<file path="src/rtl/mem_arb_pkg.sv">
// Shared types and constants for the two-master memory arbiter.
// Used by the arbiter top and its per-master request slots.
package mem_arb_pkg;

  typedef enum logic [1:0] {
    StIdle,
    StIssue,
    StWaitResp
  } arb_state_e;

  typedef enum logic {
    MstIfu,
    MstLsu
  } mst_e;

  localparam logic [1:0] SizeB = 2'd0;
  localparam logic [1:0] SizeH = 2'd1;
  localparam logic [1:0] SizeW = 2'd2;

  localparam logic [31:0] ErrDataDefault = 32'hDEADBEEF;

endpackage

</file>
<file path="src/rtl/mem_req_slot.sv">
// One master's pending-request latch plus its captured request fields.
// A pulse is ignored while a request is already pending or the master owns the bus.
module mem_req_slot
  import mem_arb_pkg::*;
#(
  parameter int unsigned AddrW = 32,
  parameter int unsigned DataW = 32
) (
  input  logic               clk_i,
  input  logic               rst_ni,
  input  logic               req_i,
  input  logic               busy_i,
  input  logic               clr_i,
  input  logic [AddrW-1:0]   addr_i,
  input  logic [1:0]         size_i,
  input  logic               wen_i,
  input  logic [DataW-1:0]   wdata_i,
  input  logic [DataW/8-1:0] wmask_i,
  output logic               pend_o,
  output logic [AddrW-1:0]   addr_o,
  output logic [1:0]         size_o,
  output logic               wen_o,
  output logic [DataW-1:0]   wdata_o,
  output logic [DataW/8-1:0] wmask_o
);

  logic               pend_q, pend_d;
  logic [AddrW-1:0]   addr_q, addr_d;
  logic [1:0]         size_q, size_d;
  logic               wen_q, wen_d;
  logic [DataW-1:0]   wdata_q, wdata_d;
  logic [DataW/8-1:0] wmask_q, wmask_d;
  logic               capture;

  assign capture = req_i && !pend_q && !busy_i;

  always_comb begin
    pend_d  = pend_q;
    addr_d  = addr_q;
    size_d  = size_q;
    wen_d   = wen_q;
    wdata_d = wdata_q;
    wmask_d = wmask_q;
    // clr_i needs pend_q set and capture needs it clear, so they never coincide
    if (clr_i) begin
      pend_d = 1'b0;
    end
    if (capture) begin
      pend_d  = 1'b1;
      addr_d  = addr_i;
      size_d  = size_i;
      wen_d   = wen_i;
      wdata_d = wdata_i;
      wmask_d = wmask_i;
    end
  end

  always_ff @(posedge clk_i or negedge rst_ni) begin
    if (!rst_ni) begin
      pend_q  <= 1'b0;
      addr_q  <= '0;
      size_q  <= SizeB;
      wen_q   <= 1'b0;
      wdata_q <= '0;
      wmask_q <= '0;
    end else begin
      pend_q  <= pend_d;
      addr_q  <= addr_d;
      size_q  <= size_d;
      wen_q   <= wen_d;
      wdata_q <= wdata_d;
      wmask_q <= wmask_d;
    end
  end

  assign pend_o  = pend_q;
  assign addr_o  = addr_q;
  assign size_o  = size_q;
  assign wen_o   = wen_q;
  assign wdata_o = wdata_q;
  assign wmask_o = wmask_q;

endmodule

</file>
<file path="src/rtl/mem_arbiter.sv">
// Round-robin arbiter merging fetch and load/store ports onto one memory port,
// one transaction outstanding, with a response watchdog.
module mem_arbiter
  import mem_arb_pkg::*;
#(
  parameter int unsigned       ADDR_W   = 32,
  parameter int unsigned       DATA_W   = 32,
  parameter int unsigned       TIMEOUT  = 255,
  parameter logic [DATA_W-1:0] ERR_DATA = DATA_W'(ErrDataDefault)
) (
  input  logic                clock,
  input  logic                reset,
  input  logic                ifu_reqValid,
  input  logic [ADDR_W-1:0]   ifu_addr,
  output logic                ifu_respValid,
  output logic [DATA_W-1:0]   ifu_rdata,
  input  logic                lsu_reqValid,
  input  logic [ADDR_W-1:0]   lsu_addr,
  input  logic [1:0]          lsu_size,
  input  logic                lsu_wen,
  input  logic [DATA_W-1:0]   lsu_wdata,
  input  logic [DATA_W/8-1:0] lsu_wmask,
  output logic                lsu_respValid,
  output logic [DATA_W-1:0]   lsu_rdata,
  output logic                mem_reqValid,
  input  logic                mem_reqReady,
  output logic [ADDR_W-1:0]   mem_addr,
  output logic [1:0]          mem_size,
  output logic                mem_wen,
  output logic [DATA_W-1:0]   mem_wdata,
  output logic [DATA_W/8-1:0] mem_wmask,
  input  logic                mem_respValid,
  input  logic [DATA_W-1:0]   mem_rdata,
  output logic                err_timeout
);

  localparam int unsigned MaskW  = DATA_W / 8;
  localparam int unsigned TimerW = (TIMEOUT > 0) ? $clog2(TIMEOUT + 1) : 1;

  arb_state_e        state_q, state_d;
  mst_e              owner_q, owner_d, last_q, last_d;
  logic [TimerW-1:0] timer_q, timer_d;

  logic              mreq_q, mreq_d;
  logic [ADDR_W-1:0] maddr_q, maddr_d;
  logic [1:0]        msize_q, msize_d;
  logic              mwen_q, mwen_d;
  logic [DATA_W-1:0] mwdata_q, mwdata_d;
  logic [MaskW-1:0]  mwmask_q, mwmask_d;

  logic              ifu_resp_q, ifu_resp_d, lsu_resp_q, lsu_resp_d;
  logic [DATA_W-1:0] ifu_rdata_q, ifu_rdata_d, lsu_rdata_q, lsu_rdata_d;
  logic              err_q, err_d;

  logic              ifu_pend, lsu_pend, ifu_busy, lsu_busy, grant_ifu, grant_lsu;
  logic [ADDR_W-1:0] ifu_s_addr, lsu_s_addr;
  logic [1:0]        ifu_s_size, lsu_s_size;
  logic              ifu_s_wen, lsu_s_wen;
  logic [DATA_W-1:0] ifu_s_wdata, lsu_s_wdata;
  logic [MaskW-1:0]  ifu_s_wmask, lsu_s_wmask;
  logic              resp_fire;
  logic [DATA_W-1:0] resp_data;

  assign ifu_busy = (state_q != StIdle) && (owner_q == MstIfu);
  assign lsu_busy = (state_q != StIdle) && (owner_q == MstLsu);

  // Ties go to whichever master was not granted last
  assign grant_lsu = (state_q == StIdle) && lsu_pend && (!ifu_pend || last_q == MstIfu);
  assign grant_ifu = (state_q == StIdle) && ifu_pend && !grant_lsu;

  mem_req_slot #(
    .AddrW (ADDR_W),
    .DataW (DATA_W)
  ) u_ifu_slot (
    .clk_i   (clock),
    .rst_ni  (reset),
    .req_i   (ifu_reqValid),
    .busy_i  (ifu_busy),
    .clr_i   (grant_ifu),
    .addr_i  (ifu_addr),
    .size_i  (SizeW),
    .wen_i   (1'b0),
    .wdata_i ('0),
    .wmask_i ('0),
    .pend_o  (ifu_pend),
    .addr_o  (ifu_s_addr),
    .size_o  (ifu_s_size),
    .wen_o   (ifu_s_wen),
    .wdata_o (ifu_s_wdata),
    .wmask_o (ifu_s_wmask)
  );

  mem_req_slot #(
    .AddrW (ADDR_W),
    .DataW (DATA_W)
  ) u_lsu_slot (
    .clk_i   (clock),
    .rst_ni  (reset),
    .req_i   (lsu_reqValid),
    .busy_i  (lsu_busy),
    .clr_i   (grant_lsu),
    .addr_i  (lsu_addr),
    .size_i  (lsu_size),
    .wen_i   (lsu_wen),
    .wdata_i (lsu_wdata),
    .wmask_i (lsu_wmask),
    .pend_o  (lsu_pend),
    .addr_o  (lsu_s_addr),
    .size_o  (lsu_s_size),
    .wen_o   (lsu_s_wen),
    .wdata_o (lsu_s_wdata),
    .wmask_o (lsu_s_wmask)
  );

  always_comb begin
    state_d     = state_q;
    owner_d     = owner_q;
    last_d      = last_q;
    timer_d     = timer_q;
    mreq_d      = mreq_q;
    maddr_d     = maddr_q;
    msize_d     = msize_q;
    mwen_d      = mwen_q;
    mwdata_d    = mwdata_q;
    mwmask_d    = mwmask_q;
    ifu_resp_d  = 1'b0;
    lsu_resp_d  = 1'b0;
    ifu_rdata_d = ifu_rdata_q;
    lsu_rdata_d = lsu_rdata_q;
    err_d       = err_q;
    resp_fire   = 1'b0;
    resp_data   = mem_rdata;

    unique case (state_q)
      StIdle: begin
        if (grant_lsu) begin
          owner_d  = MstLsu;
          last_d   = MstLsu;
          mreq_d   = 1'b1;
          maddr_d  = lsu_s_addr;
          msize_d  = lsu_s_size;
          mwen_d   = lsu_s_wen;
          mwdata_d = lsu_s_wdata;
          mwmask_d = lsu_s_wmask;
          state_d  = StIssue;
        end else if (grant_ifu) begin
          owner_d  = MstIfu;
          last_d   = MstIfu;
          mreq_d   = 1'b1;
          maddr_d  = ifu_s_addr;
          msize_d  = ifu_s_size;
          mwen_d   = ifu_s_wen;
          mwdata_d = ifu_s_wdata;
          mwmask_d = ifu_s_wmask;
          state_d  = StIssue;
        end
      end
      StIssue: begin
        if (mem_reqReady) begin
          mreq_d  = 1'b0;
          timer_d = '0;
          state_d = StWaitResp;
        end
      end
      StWaitResp: begin
        if (mem_respValid) begin
          resp_fire = 1'b1;
          state_d   = StIdle;
        end else if (TIMEOUT != 0 && timer_q == TimerW'(TIMEOUT)) begin
          resp_fire = 1'b1;
          resp_data = ERR_DATA;
          err_d     = 1'b1;
          state_d   = StIdle;
        end else if (timer_q != TimerW'(TIMEOUT)) begin
          timer_d = timer_q + TimerW'(1);
        end
      end
      default: state_d = StIdle;
    endcase

    if (resp_fire) begin
      if (owner_q == MstIfu) begin
        ifu_resp_d  = 1'b1;
        ifu_rdata_d = resp_data;
      end else begin
        lsu_resp_d  = 1'b1;
        lsu_rdata_d = resp_data;
      end
    end
  end

  always_ff @(posedge clock or negedge reset) begin
    if (!reset) begin
      state_q     <= StIdle;
      owner_q     <= MstIfu;
      last_q      <= MstIfu;
      timer_q     <= '0;
      mreq_q      <= 1'b0;
      maddr_q     <= '0;
      msize_q     <= SizeB;
      mwen_q      <= 1'b0;
      mwdata_q    <= '0;
      mwmask_q    <= '0;
      ifu_resp_q  <= 1'b0;
      lsu_resp_q  <= 1'b0;
      ifu_rdata_q <= '0;
      lsu_rdata_q <= '0;
      err_q       <= 1'b0;
    end else begin
      state_q     <= state_d;
      owner_q     <= owner_d;
      last_q      <= last_d;
      timer_q     <= timer_d;
      mreq_q      <= mreq_d;
      maddr_q     <= maddr_d;
      msize_q     <= msize_d;
      mwen_q      <= mwen_d;
      mwdata_q    <= mwdata_d;
      mwmask_q    <= mwmask_d;
      ifu_resp_q  <= ifu_resp_d;
      lsu_resp_q  <= lsu_resp_d;
      ifu_rdata_q <= ifu_rdata_d;
      lsu_rdata_q <= lsu_rdata_d;
      err_q       <= err_d;
    end
  end

  assign mem_reqValid  = mreq_q;
  assign mem_addr      = maddr_q;
  assign mem_size      = msize_q;
  assign mem_wen       = mwen_q;
  assign mem_wdata     = mwdata_q;
  assign mem_wmask     = mwmask_q;
  assign ifu_respValid = ifu_resp_q;
  assign ifu_rdata     = ifu_rdata_q;
  assign lsu_respValid = lsu_resp_q;
  assign lsu_rdata     = lsu_rdata_q;
  assign err_timeout   = err_q;

endmodule

</file>
<file path="config.mk">
export PLATFORM = ihp-sg13g2
export DESIGN_NAME = mem_arbiter
export DESIGN_NICKNAME = d
export VERILOG_FILES = /design/src/rtl/mem_arb_pkg.sv /design/src/rtl/mem_req_slot.sv /design/src/rtl/mem_arbiter.sv
export SDC_FILE = /design/constraint.sdc
export NUM_CORES = 1
export LEC_CHECK = 0
export ABC_AREA = 0
export BUFFER_PORTS_ARGS = -buffer_cell sg13g2_buf_2
export CORE_AREA = 17 17 261 204
export DETAILED_ROUTE_END_ITERATION = 7
export DIE_AREA = 0 0 278 221
export GPL_ROUTABILITY_DRIVEN = 0
export PLACE_DENSITY = 0.78
export SLEW_MARGIN = 10
export SYNTH_ARGS = -nofsm -noshare
export SYNTH_HDL_FRONTEND = slang
export SYNTH_HIERARCHICAL = 1
export SYNTH_SLANG_ARGS = --single-unit
export TNS_END_PERCENT = 5
</file>
<file path="constraint.sdc">
create_clock -name clock -period 1.16 [get_ports clock]
set_input_delay 0.058 -clock clock [delete_from_list [all_inputs] [get_ports clock]]
set_output_delay 0.058 -clock clock [all_outputs]
set_load 0.1 [all_outputs]
</file>
==> flow_metrics.tcl, run 1 <==
set metrics [dict create \
    remaining_drc_errors 0 \
    synthCells 957 \
    rsz0062_at_grt "yes" \
    final_layout_size_suffix_gt1_share_pct 27.5 \
    timing.fmax_mhz 890 \
    drtIter0Drc 498 \
    area_growth_pct 35.3 \
    grt_first_pass_wirelength_microns 73100 \
    wl_per_cell_microns 30.9 \
    relSlewSlack_pct 89.9 \
    first_pass_iters 5 \
    critPathSlowestCell "dfrbpq_2" \
    htree_num_levels 3 \
    layout_min_cycle_time_ns 1.12 \
    cts_root_buffer "buf_8" \
    dieArea_sq_um 61400 \
    setup_tns_ns 0 \
    clkSlewWorstSetupHoldPaths_ns 0.03 \
    hold_slack_ns 0.102 \
    setup_viol 0 \
    clk_latency_ns 0.30 \
    status "finished clean" \
    path_class "reg2reg" \
    vias 9303 \
    antenna_found_initial 0 \
    crit_fanout 8 \
    grt_max_degree 9 \
    p_int_uw 31900 \
    grt_pass1_vias 9989 \
    cp-end-kind "flop" \
    synth_area_per_cell_sq_um 23.1 \
    tap_cells 0 \
    io_pins 280 \
    synth_xor_area_share_pct 0 \
    clkPwrFrac_pct 17.5 \
    cap_violations 0 \
    numCtsBuffers 46 \
    die_y_microns 221 \
    ff_latch_area_sq_um 14400 \
    synthMuxAreaShare_pct 11.8 \
    ant_nets 0 \
    fp.coreArea_sq_um 44200 \
    wl_microns 48600 \
    max_stage_delay_ns 0.20 \
    synth_cell_types 29 \
    power_frac_comb_pct 36.2 \
    syn_area_sq_um 22100 \
    fanout_violations 0 \
    worstPathRequired_ns 1.31 \
    seq_area_frac_synth_pct 65.1 \
    cp.arrival_ns 1.28 \
    clockBufferDepth 3 \
    synth-seq-cells 294 \
    hold_class "in2reg" \
    power_uw 48300 \
    globalRouteTotalUtil_pct 10.2 \
    port_buffers 279 \
    die_w_microns 278 \
    dpl.hpwl_microns 34800 \
    switching_power_uw 16500 \
    synth_comb_area_leader "multiplexers" \
    grt_overflow 0 \
    avgViaCountPerCell 5.91 \
    fp-row-count 48 \
    fill_cells 1850 \
    cts_tree "done" \
    vdd_ir_drop_max_mv 24.0 \
    hold_violations 0 \
    final_core_util_pct 67.8 \
    leakagePower_uw 1.18 \
    crit_chain "nand4_1 -> nor2_2 -> o21ai_1 -> buf_4 -> buf_4 -> a22oi_1" \
    worstSetupStartpointType "flop" \
    yosysWarnings 5 \
    sw_frac_of_total_pct 34.1 \
    power_density_nw_per_um2 1610 \
    synth-compound-area-share_pct 7.57 \
    skew_ns 0.00839 \
    clkSinkCount 294 \
    yosys.area_share.simple_pct 8.31 \
    multi_input_area_sq_um 6160 \
    start_util_pct 50.1 \
    cp_common_cell "buf_4" \
    layout.nets 1712 \
    finalCritPeriodShare_pct 96.8 \
    diodes 0 \
    tightest_slew_ns 0.254 \
    maxSlewViolCount 0 \
    seq_power_share_pct 46.3 \
]
[flip-flops by register name (all words and copies together) (netlist names), 4 cells and up]
register,count
u_lsu_slot/wdata_o,32
lsu_rdata,32
ifu_rdata,32
mem_wmask,4
u_ifu_slot/wdata_o,32
u_lsu_slot/wmask_o,4
mem_wdata,32
u_ifu_slot/addr_o,32
mem_addr,32
u_ifu_slot/wmask_o,4
u_lsu_slot/addr_o,32
timer_q,8
[critical path, delay by kind of cell, from the launching register on]
kind | cells | cell delay (ns)
DFF | 1 | 0.20
and+or+nand+nor | 2 | 0.26
AOI/OAI and AO/OA | 2 | 0.27
buffers and inverters | 2 | 0.25
[repair_timing]
| item | CTS | global route |
|---|---|---|
| setup endpoints to repair | 14 | 178 |
| resized for setup | 2 | 22 |
| hold endpoints to repair | 167 | 0 |
| setup buffers | 2 | 4 |
| hold buffers | 136 | 0 |
| pin swaps | 1 | 3 |
| cloned | 0 | 0 |
[metal layers]
metal / wire length, microns / track usage, %
Metal5: 10 / 0
Metal4: 1520 / 0.432
Metal3: 20600 / 15.8
Metal2: 26500 / 25.7
[cell families (layout without fill, tap and decap cells)]
group | count (synthesis) | after routing
AND/OR/NAND/NOR | 239 | 239
AO/OA/AOI/OAI | 154 | 154
multiplexers | 144 | 144
flip-flops | 294 | 294
buffers and inverters | 124 | 703
other | 2 | 39
[cells in the mapped netlist (all sizes together)]
| cell | count | area share, % |
|---|---|---|
| and3 | 1 | 0.057 |
| nand2 | 160 | 5.3 |
| nand4 | 2 | 0.098 |
| tiehi | 1 | 0.033 |
| dfrbpq | 294 | 65 |
| nor2 | 52 | 1.7 |
| mux2 | 144 | 12 |
| o21ai | 14 | 0.57 |
| and2 | 2 | 0.082 |
| nor4 | 2 | 0.098 |
| a21o | 16 | 0.92 |
| nor3 | 4 | 0.23 |
| tielo | 1 | 0.033 |
| nand3b | 1 | 0.057 |
| or3 | 4 | 0.23 |
| nand3 | 2 | 0.082 |
| a22oi | 124 | 6.1 |
| inv | 63 | 1.6 |
| buf | 61 | 5.6 |
| nand2b | 8 | 0.33 |
| nor2b | 1 | 0.041 |
[cell type report]
type	count	area share, %
clock buffer	49	6.77
clock inverter	1	0.0242
inverter	63	1.16
multi-input combinational	537	20.6
sequential	294	48.1
tie	39	0.945
timing repair buffer	590	22.4
[power by group through the flow]
stage / clock network (uW) / registers, uW / logic [uW]
6_report: 8450 / 22400 / 17500
5_1_grt: 8880 / 22700 / 18500
4_1_cts: 8530 / 22300 / 17300
3_5_place_dp: 0 / 22400 / 17000
3_3_place_gp: 0 / 22300 / 16700
2_1_floorplan: 0 / 29100 / 6120
[per-stage QoR]
stage	instance area (sq um)	worst slack (ns)	instances
3_3_place_gp	25500	0.0396	1381
2_1_floorplan	22400	0.0175	994
6_report	29900	0.0370	1573
5_1_grt	29900	-0.0214	1573
4_1_cts	29800	0.000740	1569
3_5_place_dp	25500	-0.00695	1381
[worst paths after layout]
kind,start,endpoint,slack [ns],cells past startpoint
setup / recovery,timer_q[7]$_DFFE_PN0P_,lsu_rdata[26]$_DFFE_PN0P_,0.04,6
hold / removal,lsu_reqValid,u_lsu_slot/pend_o$_DFFE_PN0P_,0.10,5
setup reg to reg,timer_q[7]$_DFFE_PN0P_,lsu_rdata[26]$_DFFE_PN0P_,0.04,6
hold reg to reg,mem_wdata[25]$_DFFE_PN0P_,mem_wdata[25]$_DFFE_PN0P_,0.28,2
max in group asynchronous,reset,mem_wmask[2]$_DFFE_PN0P_,0.60,4
min in group asynchronous,reset,u_ifu_slot/wdata_o[14]$_DFFE_PN0P_,0.19,3
[placed cells by master, fill, tap and decap left out, types with 40 or more instances in the layout]
master / instances
inv_1: 60
dfrbpq_1: 289
a22oi_1: 124
nor2_1: 50
buf_1: 88
mux2_1: 144
buf_2: 319
buf_16: 40
dlygate4sd3_1: 136
nand2_1: 158
No activity file was read; power rests on OpenSTA's default activity.
==> inputs of run 2 (changes only) <==
--- a/config.mk
+++ b/config.mk
@@ -7,11 +7,11 @@
 export LEC_CHECK = 0
 export ABC_AREA = 0
 export BUFFER_PORTS_ARGS = -buffer_cell sg13g2_buf_2
-export CORE_AREA = 17 17 261 204
+export CORE_AREA = 17 17 250 195
 export DETAILED_ROUTE_END_ITERATION = 7
-export DIE_AREA = 0 0 278 221
+export DIE_AREA = 0 0 267 212
 export GPL_ROUTABILITY_DRIVEN = 0
-export PLACE_DENSITY = 0.78
+export PLACE_DENSITY = 0.81
 export SLEW_MARGIN = 10
 export SYNTH_ARGS = -nofsm -noshare
 export SYNTH_HDL_FRONTEND = slang
==> constraint.sdc (replaced) <==
create_clock -name clock -period 1.2 [get_ports clock]
set_input_delay 0.06 -clock clock [delete_from_list [all_inputs] [get_ports clock]]
set_output_delay 0.06 -clock clock [all_outputs]
set_load 0.1 [all_outputs]
==> run 2 against run 1 <==
Effect of this change:
- worst hold slack better by 0.063 ns
- count of clock-buffer cells in the layout unchanged
- non-clock buffer count is 16 higher
- setup slack lost 0.033 ns
- sequential cell count unchanged
- final cell count is 1.0% higher
- sequential power fell by 3%
- total power fell by 2.5%
- utilization rose by 6.6 points
- clock power down 2.8%
- critical path type unchanged
- critical endpoint is now mem_wdata[27]$_DFFE_PN0P_
==> flow_metrics.tcl, run 2 (synthesis gave the netlist of run 1 again) <==
set metrics [dict create \
    status "finished clean" \
    critPathBufInv 4 \
    leakagePower_uw 0.959 \
    path_class "reg2reg" \
    dieArea_sq_um 56600 \
    maxSlewViolCount 0 \
    worstSetupStartpointType "flop" \
    die_y_microns 212 \
    finalCritPeriodShare_pct 99.7 \
    layout_min_cycle_time_ns 1.20 \
    dpl.hpwl_microns 35100 \
    htree_num_levels 3 \
    tightest_slew_ns 0.270 \
    mostFrequentLayoutCells "buf_2 (323), dfrbpq_1 (290), nand2_1 (159)" \
    numCtsBuffers 46 \
    antenna_found_initial 0 \
    grt_pass1_vias 10000 \
    power_uw 47100 \
    clockBufferDepth 3 \
    r2r_start "state_q[1]$_DFFE_PN0P_" \
    die_w_microns 267 \
    fp-row-count 46 \
    max_stage_delay_ns 0.19 \
    vdd_ir_drop_max_mv 23.7 \
    clk_latency_ns 0.30 \
    ant_nets 0 \
    port_buffers 279 \
    hold_violations 0 \
    cp-end-kind "flop" \
    cp.arrival_ns 1.37 \
    wl_microns 52800 \
    relSlewSlack_pct 89.2 \
    crit_fanout 8 \
    setup_ws_ns 0.00370 \
    clkSlewWorstSetupHoldPaths_ns 0.03 \
    critPathSlowestCell "dfrbpq_1" \
    setup_viol 0 \
    area_growth_pct 35.8 \
    grt_max_degree 9 \
    cap_violations 0 \
    first_pass_iters 4 \
    cts_root_buffer "buf_8" \
    mostFrequentLayoutCell "buf_2" \
    diodes 0 \
    start_util_pct 54.8 \
    vias 9685 \
    skew_ns 0.00822 \
    remaining_drc_errors 0 \
    layout.nets 1728 \
    cp_common_cell "buf_2" \
    place_ws_ns -0.0116 \
    globalRouteTotalUtil_pct 11.8 \
    tap_cells 0 \
    power_density_nw_per_um2 1570 \
    timing.fmax_mhz 836 \
    clkSinkCount 294 \
    fp.coreArea_sq_um 40400 \
    fill_cells 1465 \
    wl_per_cell_microns 33.3 \
    crit_path_start "state_q[1]$_DFFE_PN0P_" \
    avgViaCountPerCell 6.10 \
    crit_chain "buf_1 -> nor4_1 -> buf_2 -> buf_2 -> buf_2 -> a22oi_1 -> nand2_1" \
    rsz0062_at_grt "yes" \
    hold_start "ifu_reqValid" \
    cts_tree "done" \
    final_layout_size_suffix_gt1_share_pct 27.1 \
    drtIter0Drc 627 \
    grt_first_pass_wirelength_microns 78300 \
    grt_overflow 0 \
    io_pins 280 \
    hold_class "in2reg" \
    fanout_violations 0 \
    worstPathRequired_ns 1.38 \
    crit_family "buffers and inverters" \
]
## run 2: per-layer routing
metal / part of all wire (%) / routed length (microns) / GRT usage [%]
Metal3: 42 / 22400 / 17.9
Metal2: 54 / 28600 / 30.6
Metal5: 0 / 0 / 0
Metal4: 3.4 / 1810 / 0.246
## run 2: worst paths after layout
path / endpoint / slack, ns / cells after the start
max: mem_wdata[27]$_DFFE_PN0P_ / 0.004 / 7
min: u_ifu_slot/addr_o[9]$_DFFE_PN0P_ / 0.16 / 5
max reg2reg: mem_wdata[27]$_DFFE_PN0P_ / 0.004 / 7
min reg2reg: mem_addr[8]$_DFFE_PN0P_ / 0.28 / 2
max in group asynchronous: u_lsu_slot/wdata_o[30]$_DFFE_PN0P_ / 0.25 / 7
min in group asynchronous: u_lsu_slot/addr_o[3]$_DFFE_PN0P_ / 0.22 / 2
## run 2: repair_timing
action | 4_1_cts | 5_1_grt
resized for setup | 1 | 54
endpoints found under the hold margin | 164 | 0
setup endpoints to repair | 8 | 228
setup buffers | 3 | 14
hold buffers | 136 | 0
pin swaps | 0 | 7
## run 2: power by group
part	switching, uW	total [uW]	internal, uW
Combinational	11700	17200	5500
Sequential	1900	21800	19900
Clock	2830	8210	5380
## run 2: area by class of cell
cell class | count | area, sq um | share of cell area, %
Clock buffer | 49 | 2030 | 6.75
Multi-Input combinational cell | 537 | 6150 | 20.5
Inverter | 63 | 348 | 1.16
Clock inverter | 1 | 7.26 | 0.0242
Timing Repair Buffer | 606 | 6820 | 22.7
Sequential cell | 294 | 14400 | 48.0
Tie cell | 39 | 283 | 0.942
## run 2: worst reg2reg max path: cells and delay by family, from the launching register on
kind / cells / stage delay, ns
compound gates: 1 / 0.12
buf+inv: 4 / 0.53
flops: 1 / 0.19
simple gates: 2 / 0.23
## run 2: through the flow
stage	instances	area (sq um)	hold WS, ns	setup TNS (ns)	utilization, %
detailed placement	1386	25400	0.223	-0.0231	62.9
CTS	1575	29700	0.0902	0	73.5
global placement	1383	25400	0.225	0	62.8
global route	1589	30000	0.156	-0.895	74.4
finish	1589	30000	0.164	0	74.4
floorplan	994	22400	0.141	0	-
